This run uses the IHP SG13G2 PDK with a modified .lib file. The gates' delay, capacitance and power values were changed, so the results differ from those of the original IHP SG13G2. The other PDK files (.lef, .gds, wire RC) are unchanged.

### config.mk
export PLATFORM = ihp-sg13g2
export DESIGN_NAME = instruction_fetch
export DESIGN_NICKNAME = d
export VERILOG_FILES = /design/src/rtl/instruction_fetch.sv
export SDC_FILE = /design/constraint.sdc
export NUM_CORES = 1
export LEC_CHECK = 0
export ABC_AREA = 1
export BUFFER_PORTS_ARGS = -buffer_cell sg13g2_buf_2
export CORE_AREA = 20 20 168 171
export CTS_CLUSTER_SIZE = 5
export DETAILED_ROUTE_END_ITERATION = 8
export DIE_AREA = 0 0 188 191
export LIB_FILES = /design/modified/sg13g2_stdcell_typ_1p20V_25C.lib
export PLACE_DENSITY = 0.88
export SKIP_CTS_REPAIR_TIMING = 1
export SYNTH_ARGS = -nofsm -noshare
export SYNTH_HDL_FRONTEND = slang
export SYNTH_SLANG_ARGS = --single-unit
### constraint.sdc
create_clock -name Clock -period 3.95 [get_ports Clock]
set_input_delay 0.9875 -clock Clock [delete_from_list [all_inputs] [get_ports Clock]]
set_output_delay 0.9875 -clock Clock [all_outputs]
set_load 0.05 [all_outputs]
### src/rtl/instruction_fetch.sv
// Instruction fetch unit: owns the PC, reads instruction words over a req/ack port and
// holds each one for decode under valid/ready. FETCH_PERF_EN adds FetchCount/FlushCount.
module instruction_fetch #(
    parameter logic [31:0] RESET_PC = 32'h0000_0000
) (
    input  logic        Clock,
    input  logic        Reset,
    output logic        MemReq,
    output logic [31:0] MemAddr,
    input  logic        MemAck,
    input  logic [31:0] MemRData,
    output logic        InstrValid,
    input  logic        InstrReady,
    output logic [31:0] Instruction,
    output logic [6:0]  Opcode,
    output logic [31:0] InstrPC,
    input  logic        Redirect,
    input  logic [31:0] RedirectPC
`ifdef FETCH_PERF_EN
    ,
    output logic [31:0] FetchCount,
    output logic [31:0] FlushCount
`endif
);

    localparam int unsigned XLEN = 32;
    localparam int unsigned OPW  = 7;
    localparam logic [XLEN-1:0] NOP        = 32'h0000_0013;
    localparam logic [XLEN-1:0] WORD_BYTES = XLEN'(4);

    typedef enum logic [1:0] {
        IDLE  = 2'd0,
        FETCH = 2'd1,
        DRAIN = 2'd2,
        VALID = 2'd3
    } state_t;

    state_t          state;
    state_t          state_d;
    logic [XLEN-1:0] pc;
    logic [XLEN-1:0] pc_d;
    logic [XLEN-1:0] req_addr;
    logic [XLEN-1:0] req_addr_d;
    logic [XLEN-1:0] instr_q;
    logic [XLEN-1:0] instr_d;
    logic [XLEN-1:0] instr_pc_q;
    logic [XLEN-1:0] instr_pc_d;
    logic [XLEN-1:0] target;
    logic            consume;
    logic            flush;
    logic            unused_target_lsbs;

    // Redirect targets are word aligned; the low bits carry no information.
    assign target             = {RedirectPC[XLEN-1:2], 2'b00};
    assign unused_target_lsbs = ^RedirectPC[1:0];

    // State register
    always_ff @(posedge Clock) begin
        if (Reset) begin
            state <= IDLE;
        end else begin
            state <= state_d;
        end
    end

    // Next-state and datapath update decisions
    always_comb begin
        state_d    = state;
        pc_d       = pc;
        req_addr_d = req_addr;
        instr_d    = instr_q;
        instr_pc_d = instr_pc_q;
        consume    = 1'b0;
        flush      = 1'b0;
        case (state)
            IDLE: begin
                state_d    = FETCH;
                req_addr_d = pc;
            end
            FETCH: begin
                if (Redirect) begin
                    flush = 1'b1;
                    pc_d  = target;
                    if (MemAck) begin
                        req_addr_d = target;
                    end else begin
                        state_d = DRAIN;
                    end
                end else if (MemAck) begin
                    instr_d    = MemRData;
                    instr_pc_d = req_addr;
                    pc_d       = req_addr + WORD_BYTES;
                    state_d    = VALID;
                end
            end
            DRAIN: begin
                // The outstanding request must complete; its data is thrown away.
                if (Redirect) begin
                    flush = 1'b1;
                    pc_d  = target;
                end
                if (MemAck) begin
                    req_addr_d = Redirect ? target : pc;
                    state_d    = FETCH;
                end
            end
            VALID: begin
                if (Redirect) begin
                    flush      = 1'b1;
                    pc_d       = target;
                    req_addr_d = target;
                    state_d    = FETCH;
                end else if (InstrReady) begin
                    consume    = 1'b1;
                    req_addr_d = pc;
                    state_d    = FETCH;
                end
            end
            default: begin
                state_d = IDLE;
            end
        endcase
    end

    // Outputs decoded from the registered state only
    always_comb begin
        MemReq     = 1'b0;
        InstrValid = 1'b0;
        case (state)
            FETCH, DRAIN: MemReq     = 1'b1;
            VALID:        InstrValid = 1'b1;
            default:      ;
        endcase
    end

    // PC, request address and held instruction
    always_ff @(posedge Clock) begin
        if (Reset) begin
            pc         <= RESET_PC;
            req_addr   <= RESET_PC;
            instr_q    <= NOP;
            instr_pc_q <= RESET_PC;
        end else begin
            pc         <= pc_d;
            req_addr   <= req_addr_d;
            instr_q    <= instr_d;
            instr_pc_q <= instr_pc_d;
        end
    end

    assign MemAddr     = req_addr;
    assign Instruction = instr_q;
    assign InstrPC     = instr_pc_q;
    assign Opcode      = instr_q[OPW-1:0];

`ifdef FETCH_PERF_EN
    // Consumed-instruction and flush counters, free-running modulo 2^32
    always_ff @(posedge Clock) begin
        if (Reset) begin
            FetchCount <= '0;
            FlushCount <= '0;
        end else begin
            if (consume) begin
                FetchCount <= FetchCount + XLEN'(1);
            end
            if (flush) begin
                FlushCount <= FlushCount + XLEN'(1);
            end
        end
    end
`else
    logic unused_perf_events;
    assign unused_perf_events = consume ^ flush;
`endif

endmodule

### ihp-sg13g2_excerpts/config.mk
# Some lines of ihp-sg13g2/config.mk
# The design's config.mk overrides what is set with ?=.
export DONT_USE_CELLS += \
sg13g2_lgcp_1 \
sg13g2_sighold \
sg13g2_slgcp_1 \
sg13g2_dfrbp_2
export CORE_MARGIN ?= 17.5
export PLACE_DENSITY ?= 0.65
export MIN_ROUTING_LAYER    ?= Metal2
export MAX_ROUTING_LAYER    ?= Metal5
### ihp-sg13g2_excerpts/tech.lef
# Some lines of ihp-sg13g2/lef/sg13g2_tech.lef
LAYER Metal2
  TYPE ROUTING ;
  DIRECTION VERTICAL ;
  PITCH 0.48 ;
  WIDTH 0.20 ;
END Metal2
LAYER Metal3
  TYPE ROUTING ;
  DIRECTION HORIZONTAL ;
  PITCH 0.42 ;
  WIDTH 0.20 ;
END Metal3
LAYER Metal4
  TYPE ROUTING ;
  DIRECTION VERTICAL ;
  PITCH 0.48 ;
  WIDTH 0.20 ;
END Metal4
LAYER Metal5
  TYPE ROUTING ;
  DIRECTION HORIZONTAL ;
  PITCH 0.42 ;
  WIDTH 0.20 ;
END Metal5
# Some lines of ihp-sg13g2/lef/sg13g2_stdcell.lef
SITE CoreSite
  CLASS CORE ;
  SIZE 0.48 BY 3.78 ;
END CoreSite
### ihp-sg13g2_excerpts/setRC.tcl
# Some lines of ihp-sg13g2/setRC.tcl
# Resistance in kohm and capacitance in pF, per um of wire. Final timing uses extracted values instead.
set_layer_rc -layer Metal2 -resistance 2.53519E-03 -capacitance 1.69121E-04
set_layer_rc -layer Metal3 -resistance 1.54329E-03 -capacitance 1.82832E-04
set_layer_rc -layer Metal4 -resistance 6.31424E-04 -capacitance 1.66454E-04
set_layer_rc -layer Metal5 -resistance 6.84051E-04 -capacitance 8.57431E-05
set_wire_rc -signal -resistance 2.07259E-03 -capacitance 1.73072E-04
set_wire_rc -clock -resistance 2.48603E-03 -capacitance 1.44812E-04
### ihp-sg13g2_excerpts/modified/cells.lib
/* modified .lib (not the original values) */
/* Excerpt of the modified library that the flow read. It holds, for a selection of cell families,
   the type with the most total area after synthesis (run 1). It also covers part of the worst setup
   path after synthesis (run 1). Delay tables are given for some arcs of that path, cut to the rows
   and columns near its slews and loads. Further tables are examples, with their first few index
   points only. Other cells, attributes and tables are omitted. */
/* /design/modified/sg13g2_stdcell_typ_1p20V_25C.lib (modified) */
library (sg13g2_stdcell_typ_1p20V_25C) {
  delay_model : table_lookup;
  capacitive_load_unit (1,pf);
  leakage_power_unit : "1pW";
  time_unit : "1ns";
  voltage_unit : "1V";
  nom_voltage : 1.2;
  power_lut_template (POWER_7x7ds1) {
    variable_1 : input_transition_time;
    variable_2 : total_output_net_capacitance;
  }
  lu_table_template (TIMING_DELAY_7x7ds1) {
    variable_1 : input_net_transition;
    variable_2 : total_output_net_capacitance;
  }
  power_lut_template (passive_POWER_7x1ds1) {
    variable_1 : input_transition_time;
  }
  cell (sg13g2_a21oi_1) {
    area : 9.072;
    cell_leakage_power : 53.8042;
    pin (Y) {
      direction : "output";
      function : "!((A1*A2)+B1)";
      timing () {
        related_pin : "A1";
        timing_sense : negative_unate;
        timing_type : combinational;
        cell_rise (TIMING_DELAY_7x7ds1) {
          index_1 ("0.0186, 0.0966, 0.174");
          index_2 ("0.001, 0.0234");
          values ( \
            "0.0445647, 0.169768", \
            "0.0690154, 0.200604", \
            "0.0823998, 0.226529" \
          );
        }
      }
      internal_power () {
        related_pin : "B1";
        rise_power (POWER_7x7ds1) {
          index_1 ("0.0186, 0.0966, 0.174");
          index_2 ("0.001, 0.0234");
          values ( \
            "0.00196225, 0.00235377", \
            "0.00191024, 0.00213601", \
            "0.00204499, 0.00206903" \
          );
        }
      }
    }
    pin (A1) {
      direction : "input";
      capacitance : 0.00340573;
    }
    pin (A2) {
      direction : "input";
      capacitance : 0.00344592;
    }
    pin (B1) {
      direction : "input";
      capacitance : 0.00325247;
    }
  }
  cell (sg13g2_buf_1) {
    area : 7.2576;
    cell_leakage_power : 44.1268;
    pin (X) {
      direction : "output";
      function : "A";
      timing () {
        related_pin : "A";
        timing_sense : positive_unate;
        timing_type : combinational;
        cell_rise (TIMING_DELAY_7x7ds1) {
          index_1 ("0.0186, 0.0966, 0.174");
          index_2 ("0.001, 0.0234");
          values ( \
            "0.0596411, 0.138378", \
            "0.0995692, 0.179074", \
            "0.124546, 0.204935" \
          );
        }
      }
    }
    pin (A) {
      direction : "input";
      capacitance : 0.00264817;
    }
  }
  cell (sg13g2_dfrbpq_1) {
    area : 48.9888;
    cell_leakage_power : 290.994;
    pin (Q) {
      direction : "output";
      function : "IQ";
      timing () {
        related_pin : "CLK";
        timing_sense : non_unate;
        timing_type : rising_edge;
        cell_rise (TIMING_DELAY_7x7ds1) {
          index_1 ("0.0186, 0.0966");
          index_2 ("0.039, 0.0648, 0.108, 0.18");
          values ( \
            "0.378767, 0.481541, 0.652486, 0.937309", \
            "0.433482, 0.535744, 0.706802, 0.991807" \
          );
        }
      }
    }
    pin (CLK) {
      direction : "input";
      capacitance : 0.00307434;
      internal_power () {
        rise_power (passive_POWER_7x1ds1) {
          index_1 ("0.0186, 0.0966");
          values ( \
            "0.00817463, 0.00788877" \
          );
        }
      }
    }
    pin (D) {
      direction : "input";
      capacitance : 0.00157578;
    }
    pin (RESET_B) {
      direction : "input";
      capacitance : 0.00564619;
    }
    ff (IQ,IQN) {
      clear : "RESET_B'";
      clocked_on : "CLK";
      next_state : "D";
    }
  }
  cell (sg13g2_inv_1) {
    area : 5.4432;
    cell_leakage_power : 29.6115;
    pin (Y) {
      direction : "output";
      function : "!(A)";
      timing () {
        related_pin : "A";
        timing_sense : negative_unate;
        timing_type : combinational;
        cell_rise (TIMING_DELAY_7x7ds1) {
          index_1 ("0.0186, 0.0966, 0.174");
          index_2 ("0.001, 0.0234");
          values ( \
            "0.0230325, 0.0950845", \
            "0.0446134, 0.142664", \
            "0.0553944, 0.180354" \
          );
        }
      }
      internal_power () {
        related_pin : "A";
        rise_power (POWER_7x7ds1) {
          index_1 ("0.0186, 0.0966, 0.174");
          index_2 ("0.001, 0.0234, 0.039");
          values ( \
            "0.0013058, 0.00167918, 0.00167404", \
            "0.00130541, 0.00147133, 0.00153726", \
            "0.0014632, 0.00142343, 0.00146326" \
          );
        }
      }
    }
    pin (A) {
      direction : "input";
      capacitance : 0.00309685;
    }
  }
  cell (sg13g2_nand2_1) {
    area : 7.2576;
    cell_leakage_power : 36.5605;
    pin (Y) {
      direction : "output";
      function : "!(A*B)";
    }
    pin (A) {
      direction : "input";
      capacitance : 0.00308795;
    }
    pin (B) {
      direction : "input";
      capacitance : 0.00318659;
    }
  }
  cell (sg13g2_nand2_2) {
    area : 10.8864;
    pin (Y) {
      direction : "output";
      function : "!(A*B)";
      timing () {
        related_pin : "A";
        timing_sense : negative_unate;
        timing_type : combinational;
        cell_fall (TIMING_DELAY_7x7ds1) {
          index_1 ("0.0966, 0.174, 0.3294");
          index_2 ("0.001, 0.0468");
          values ( \
            "0.0579104, 0.202163", \
            "0.0719467, 0.244953", \
            "0.0908392, 0.312276" \
          );
        }
      }
    }
    pin (A) {
      direction : "input";
      capacitance : 0.00598303;
    }
    pin (B) {
      direction : "input";
      capacitance : 0.00611305;
    }
  }
  cell (sg13g2_nor2_1) {
    area : 7.2576;
    cell_leakage_power : 58.8757;
    pin (Y) {
      direction : "output";
      function : "!(A+B)";
      timing () {
        related_pin : "B";
        timing_sense : negative_unate;
        timing_type : combinational;
        cell_fall (TIMING_DELAY_7x7ds1) {
          index_1 ("0.0186, 0.0966");
          index_2 ("0.001, 0.0234, 0.039");
          values ( \
            "0.017551, 0.0589925, 0.0865688", \
            "0.0345572, 0.0958248, 0.125753" \
          );
        }
      }
    }
    pin (A) {
      direction : "input";
      capacitance : 0.00334475;
    }
    pin (B) {
      direction : "input";
      capacitance : 0.00321097;
    }
  }
  cell (sg13g2_nor2b_2) {
    area : 12.7008;
    pin (Y) {
      direction : "output";
      function : "!(A+!B_N)";
      timing () {
        related_pin : "A";
        timing_sense : negative_unate;
        timing_type : combinational;
        cell_rise (TIMING_DELAY_7x7ds1) {
          index_1 ("0.0186, 0.0966");
          index_2 ("0.001, 0.0468");
          values ( \
            "0.0245775, 0.133534", \
            "0.0410442, 0.161794" \
          );
        }
      }
    }
    pin (A) {
      direction : "input";
      capacitance : 0.00623882;
    }
    pin (B_N) {
      direction : "input";
      capacitance : 0.00294852;
    }
  }
  cell (sg13g2_nor3_2) {
    area : 16.3296;
    pin (Y) {
      direction : "output";
      function : "!(A+B+C)";
      timing () {
        related_pin : "C";
        timing_sense : negative_unate;
        timing_type : combinational;
        cell_rise (TIMING_DELAY_7x7ds1) {
          index_1 ("0.0186, 0.0966, 0.174");
          index_2 ("0.001, 0.0468, 0.078");
          values ( \
            "0.0370383, 0.202821, 0.312607", \
            "0.0556219, 0.226271, 0.336631", \
            "0.0670329, 0.250758, 0.361073" \
          );
        }
        cell_fall (TIMING_DELAY_7x7ds1) {
          index_1 ("0.0186, 0.0966, 0.174");
          index_2 ("0.001, 0.0468");
          values ( \
            "0.0175326, 0.060031", \
            "0.0347124, 0.0971688", \
            "0.0435125, 0.124958" \
          );
        }
      }
    }
    pin (A) {
      direction : "input";
      capacitance : 0.00633566;
    }
    pin (B) {
      direction : "input";
      capacitance : 0.00632698;
    }
    pin (C) {
      direction : "input";
      capacitance : 0.00612904;
    }
  }
  cell (sg13g2_o21ai_1) {
    area : 9.072;
    cell_leakage_power : 49.3896;
    pin (Y) {
      direction : "output";
      function : "!((A1+A2)*B1)";
      timing () {
        related_pin : "A1";
        timing_sense : negative_unate;
        timing_type : combinational;
        cell_rise (TIMING_DELAY_7x7ds1) {
          index_1 ("0.0186, 0.0966, 0.174");
          index_2 ("0.001, 0.0234, 0.039");
          values ( \
            "0.0761993, 0.254935, 0.377322", \
            "0.108697, 0.291876, 0.414586", \
            "0.129828, 0.323492, 0.446651" \
          );
        }
      }
    }
    pin (A1) {
      direction : "input";
      capacitance : 0.0034727;
    }
    pin (A2) {
      direction : "input";
      capacitance : 0.00344082;
    }
    pin (B1) {
      direction : "input";
      capacitance : 0.00330592;
    }
  }
  cell (sg13g2_tiehi) {
    area : 7.2576;
    cell_leakage_power : 29.6137;
    pin (L_HI) {
      direction : "output";
      function : "1";
    }
  }
}
# results with the modified .lib
# Use of the excerpt's cells after synthesis (run 1)
synth_cell_usage:
  columns: ["cell_type", "n", "area_um2"]
  rows:
  - ["dfrbpq_1", 130, 6368.5]
  - ["a21oi_1", 163, 1478.7]
  - ["inv_1", 161, 876.4]
  - ["o21ai_1", 91, 825.6]
  - ["nor2_1", 102, 740.3]
  - ["buf_1", 66, 479.0]
  - ["nand2_1", 49, 355.6]
  - ["nor3_2", 9, 147.0]
  - ["nand2_2", 7, 76.2]
  - ["nor2b_2", 3, 38.1]
  - ["tiehi", 1, 7.3]
  - ["other types (14)", 120, 1520.2]
  - ["total", 902, 12912.9]

# Worst setup path after synthesis (run 1), arc by arc
# Ideal clock, no wire load.
synth_launch:
  path_kind: "register -> register"
  launch_clock_arrival_ns: 0.0000
synth_arcs:
  columns: ["cell_type", "pins", "edge_in_out", "in_slew_ns", "fanout", "output_load_pF", "cell_delay_ns"]
  rows:
  - ["dfrbpq_1", "CLK->Q", "rise->rise", 0.0000, 5, 0.0666, 0.4758]
  - ["nand2_2", "B->Y", "rise->fall", 0.3951, 5, 0.0182, 0.1894]
  - ["nor4_2", "D->Y", "fall->rise", 0.1463, 3, 0.0127, 0.1365]
  - ["nand2_2", "A->Y", "rise->fall", 0.1428, 4, 0.0152, 0.1162]
  - ["nor4_2", "D->Y", "fall->rise", 0.1200, 3, 0.0130, 0.1327]
  - ["nand2_2", "A->Y", "rise->fall", 0.1423, 4, 0.0152, 0.1160]
  - ["nor4_2", "D->Y", "fall->rise", 0.1202, 3, 0.0130, 0.1327]
  - ["nand2_2", "A->Y", "rise->fall", 0.1424, 3, 0.0121, 0.1051]
  - ["nor4_2", "D->Y", "fall->rise", 0.1092, 3, 0.0130, 0.1304]
  - ["nand2_2", "A->Y", "rise->fall", 0.1412, 2, 0.0089, 0.0938]
  - ["nor4_2", "D->Y", "fall->rise", 0.0979, 3, 0.0130, 0.1280]
  - ["nand2_2", "A->Y", "rise->fall", 0.1401, 3, 0.0120, 0.1043]
  - ["nor3_2", "C->Y", "fall->rise", 0.1088, 3, 0.0127, 0.1015]
  - ["nand2_2", "A->Y", "rise->fall", 0.1008, 5, 0.0212, 0.1228]
  - ["nor2_1", "B->Y", "fall->rise", 0.1412, 2, 0.0096, 0.1006]
  - ["nor2_1", "B->Y", "rise->fall", 0.0939, 1, 0.0059, 0.0473]
  - ["nor3_2", "C->Y", "fall->rise", 0.0681, 1, 0.0063, 0.0684]
  - ["nor3_2", "C->Y", "rise->fall", 0.0664, 1, 0.0061, 0.0341]
  - ["nor2b_2", "A->Y", "fall->rise", 0.0236, 1, 0.0016, 0.0270]
synth_capture:
  arrival_ns: 2.3628
  required_ns: 3.7840
  path_slack_ns: 1.4212

# results with the modified .lib
==> results of run 1 <==
## cell type report
class | count | share of cell area
Multi-Input combinational cell | 537 | 0.300
Clock inverter | 2 | 0.000641
Tie cell | 130 | 0.0555
Inverter | 163 | 0.0524
Clock buffer | 49 | 0.0885
Timing Repair Buffer | 258 | 0.128
Sequential cell | 130 | 0.375
## worst register-to-register path: stages (launching register included)
cell and delay [ns]:
dfrbpq_1 0.34, nand2_2 0.17, nor4_2 0.17, nand2_2 0.15, nor4_2 0.16, nand2_2 0.15
nor4_2 0.18, nand2_2 0.13, nor4_2 0.17, nand2_2 0.12, nor4_2 0.15, nand2_2 0.14
nor3_2 0.12, nand2_2 0.16, nor2_1 0.12, nor2_1 0.05, nor3_2 0.08, nor3_2 0.05
nor2b_2 0.05
## power breakdown
part / switching, W / internal [W]
clock network: 0.000547 / 0.00109
logic: 0.000445 / 0.000148
registers: 0.0000692 / 0.00143
total: 0.00106 / 0.00267
## placed cells by master (no fill, tap or decap)
cell,count
buf_2,171
inv_1,163
a21oi_1,163
dfrbpq_1,130
tiehi,130
nor2_1,102
o21ai_1,91
buf_1,87
a221oi_1,56
nand2_1,49
buf_8,33
nor3_1,22
buf_16,16
nor2b_1,11
nor3_2,9
nand2_2,7
a22oi_1,6
nor4_2,5
a21o_1,4
nor4_1,4
nor2b_2,3
nand2b_1,2
inv_2,2
nand3_1,2
nand3b_1,1
## through the flow
step	hold WS, ns	utilization	cell area, um2
after floorplan	0.374	-	13800
final	0.389	0.780	17000
after CTS	0.385	0.780	17000
after global placement	0.372	0.710	15500
after detailed placement	0.373	0.710	15500
after global routing	0.410	0.780	17000
## layer usage
layer	up-vias	global-route usage
Metal1	3734	-
Metal2	3387	0.322
Metal3	315	0.170
Metal4	0	0.00202
Metal5	-	0
## state kept, by name, indices dropped and copies added, names as in the netlist
name         cells
MemAddr         32
pc              32
InstrPC         32
Instruction     32
state            2
## final timing paths
path                            cells after the start     endpoint  slack [ns]   startpoint
worst min register to register                      2  InstrPC[24]        0.39  InstrPC[24]
worst max-delay path                               18       pc[30]        1.14   MemAddr[3]
worst min-delay path                                2  InstrPC[24]        0.39  InstrPC[24]
worst max register to register                     18       pc[30]        1.14   MemAddr[3]
## kinds of logic (layout without fill, tap and decap cells)
kind of cell	count (synthesis)	count (layout)	share of synthesized area
compound gates	320	320	0.250
buf+inv	234	472	0.112
flops	130	130	0.493
other cells	1	130	0.000562
simple gates	217	217	0.144
==> run metrics, run 1 <==
warnings from Yosys 1; # clock sinks 130; Root Driver buf_8; Port-buffer cells roughly 170; Die Footprint 35900 um2; max layer used Metal4; Post-DRT Antenna Nets 0; Worst-Skew Late Latency 0.50 ns; setup violators final 0; slowest stage delay, CP between 0.3 and 0.4 ns; antenna diode count 0; Synth area leaders dfrbpq_1 49%, a21oi_1 11%, inv_1 6.8%; Design Power roughly 0.0037 W; Seq/Total Area, Yosys 0.493; Cell Chain, Critical Path nand2_2, nor4_2, nand2_2, nor4_2, nand2_2, nor4_2, nand2_2, nor4_2, nand2_2, nor4_2, nand2_2, nor3_2, nand2_2, nor2_1, nor2_1, nor3_2, nor3_2, nor2b_2; Layout Skew between 0.02 and 0.03 ns; Mapped Cells ~900; Slowest cell on crit path dfrbpq_1; setup ws final around 1.1 ns; register area about 6400 um2; # Taps 0; CTS tree done; crit-path max FO 5; drt via density 5.86; Setup CP Type flop to flop; Slew headroom 0.871; outcome finished, violations left; Netlist cell types 25; P&R area growth vs syn 31.6%; CTS buffer count just under 50; pre-CTS WS ~0.99 ns; clock tree buffer depth 3; unrepaired setup endpoints after global routing false; die height between 150 and 200 um; Worst EP arrival 3.13 ns; Hold Fails Final Rpt 0; Core Area around 22000 um2; Final Wtd Congestion around 0.62; Synth top cells by count 163 x a21oi_1, 161 x inv_1, 130 x dfrbpq_1; min Tclk post-route roughly 2.8 ns; WL Metal3 around 13 mm; Most common cell on crit path nand2_2; IO Pins 174; post-route insts no fill 1269; total grt overflow 0; ys flop type dfrbpq_1; worst path required time roughly 4.3 ns; setup TNS 0 ns; vias in the first global route between 7000 and 8000; die width approximately 190 um; violated checks fanout limit; total routing usage reported by global routing 0.119; VDD IR max ~2800 uV; most numerous cell in the Yosys netlist a21oi_1; Worst setup SP type flop; # fillers approximately 930; via count around 7400; Initial Util 0.592; Yosys top cell area share 0.493; delay-heaviest family, CP simple AND/OR/NAND/NOR gates; Fmax approximately 360 MHz; worst slew pin tran 0.324 ns; Hold Path Class flop to flop; H-tree levels 5; Post-Route WL 31.6 mm; Avg Inst Size Synth about 14 um2; largest net degree at the start of global routing 17; Cell Pwr Density 220 nW/um2; Clock transition at path regs 0.03 ns; area leader, netlist dfrbpq_1; Final period util 0.712; DR iter-0 viols between 600 and 700; Metal2 Wirelength 17.3 mm; max-cap violation count 0; share of cells above drive strength 1 0.194; WP buf/inv 0; Metal4 wire len ~1.6 mm; DRC 0; FF+latch count, synth 130; per-cell routed wire length ~25 um; pins over their fanout limit 1; initial antenna violation count 0; first-pass GRT wire length a little under 50 mm; DR pass1 iterations 5; Setup crit end kind flop; Post-DP HPWL approximately 24 mm; Final Max Tran Viols 0; Netlist Area Pre-Place between 10000 and 15000 um2; Pleak slightly above 200 nW; placed cells 1218; FP Rows 39; area occupied by multi-input gates about 5000 um2; nets ~1300
Power figures use the tool's default switching activity.
==> inputs of run 2 (changes only) <==
- CORE_AREA: 20 20 168 171 -> 20 20 175 178
- DIE_AREA: 0 0 188 191 -> 0 0 195 198
- PLACE_DENSITY: 0.88 -> 0.81
- clock period: 3.95 -> 2.9 ns (I/O delays scaled with it)
# results with the modified .lib
==> run metrics, run 2 (synthesis gave the netlist of run 1 again) <==
outcome finished, violations left; violated checks fanout limit; final instance area roughly 17000 um2; total routing usage reported by global routing 0.105; hold path cells 2; DR iter-0 viols 395; worst slew pin tran 0.351 ns; min Tclk post-route 2.63 ns; Cell Pwr Density 297 nW/um2; IO Pins between 150 and 200; vias in the first global route 6932; CTS tree done; max-cap violation count 0; Metal3 Use GR 0.161; initial antenna violation count 0; Final Wtd Congestion approximately 0.61; Layout Skew 0.0113 ns; slowest stage delay, CP about 0.34 ns; Initial Util 0.539; Slew headroom 0.860; GR Layer Usage Metal4 0.00140; H-tree levels 5; VDD IR max 7140 uV; # fillers between 1000 and 1500; via count 7161; Setup CP Type flop to flop; r2r worst-path depth 18; Setup crit end kind flop; Most Crowded Layer GR Metal2; total grt overflow 0; Fmax 380 MHz; Cell Chain, Critical Path nand2_2, nor4_2, nand2_2, nor4_2, nand2_2, nor4_2, nand2_2, nor4_2, nand2_2, nor4_2, nand2_2, nor3_2, nand2_2, nor3_2, nor2b_1, nor3_2, nor2b_1, nor2b_2; clock tree buffer depth 3; Post-DRT Antenna Nets 0; WHS around 0.39 ns; die width 195 um; nets approximately 1300; DR pass1 iterations 5; setup TNS 0 ns; FP Rows between 40 and 50; antenna diode count 0; die height approximately 200 um; Root Driver buf_8; setup violators final 0; Post-Route WL between 30 and 40 mm; largest net degree at the start of global routing 17; Post-DP HPWL around 24 mm; Port-buffer cells between 150 and 200; drt via density 5.61; CTS buffer count 49; share of cells above drive strength 1 0.193; Worst setup SP type flop; Design Power just over 0.005 W; Worst-Skew Late Latency about 0.5 ns; first-pass GRT wire length roughly 47 mm; per-cell routed wire length 23.8 um; crit-path max FO 5; P&R area growth vs syn 32.0%; DRC 0; Slowest cell on crit path dfrbpq_1; Worst EP arrival approximately 3.0 ns; Pleak between 200 and 300 nW; Final period util 0.907; Metal2 track utilization from global routing 0.272; Post-DP Area around 16000 um2; Core Area 24000 um2; # clock sinks between 100 and 150; Final Max Tran Viols 0; Clock transition at path regs around 0.03 ns; # Taps 0; Hold Fails Final Rpt 0; commonest non-fill, non-tap cell in the layout buf_2; Final Util 0.712; worst path required time 3.22 ns; most frequent cells in the layout 172 x buf_2, 163 x inv_1, 163 x a21oi_1, 130 x dfrbpq_1, 130 x tiehi; unrepaired setup endpoints after global routing false; Hold Path Class flop to flop; Die Footprint around 39000 um2; Most common cell on crit path nand2_2; pins over their fanout limit 1
[run 2: changes by cell type in the layout (fill, tap and decap cells not counted), sizes merged]
cell / delta
buf: +8
[run 2: routing by layer]
layer,vias to the layer above,routed length (um)
Metal5,-,14
Metal4,2,1050
Metal3,204,13300
Metal2,3204,16100
Metal1,3751,-
[run 2: layout make-up]
cell class | instances | area, um2 | area share
sequential | 130 | 6370 | 0.373
multi-input combinational | 537 | 5090 | 0.299
clock buffer | 49 | 1500 | 0.0882
timing repair buffer | 266 | 2240 | 0.132
inverter | 163 | 891 | 0.0522
tie | 130 | 943 | 0.0553
clock inverter | 2 | 10.9 | 0.000638
[run 2: path summary, 6_finish.rpt]
check,start,to,slack (ns)
worst max-delay path,MemAddr[3],pc[31],0.27
worst min-delay path,InstrPC[7],InstrPC[7],0.39
worst max register to register,MemAddr[3],pc[31],0.27
worst min register to register,InstrPC[7],InstrPC[7],0.39
[run 2: worst max-delay path: cells and delay by family (launching register included)]
kind	cells	cell delay, ns
flops	1	0.34
simple gates	18	2.13
[run 2: power by group]
| group | internal, W | total [W] | switching (W) |
|---|---|---|---|
| sequential | 0.00195 | 0.00205 | 0.0000941 |
| combinational | 0.000203 | 0.000804 | 0.000601 |
| clock | 0.00148 | 0.00221 | 0.000733 |
[run 2: through the flow]
| step | worst slack, ns | cells |
|---|---|---|
| floorplan | 0.371 | 1031 |
| global placement | 0.383 | 1226 |
| detailed placement | 0.299 | 1226 |
| CTS | 0.272 | 1277 |
| global route | 0.0296 | 1277 |
| finish | 0.269 | 1277 |
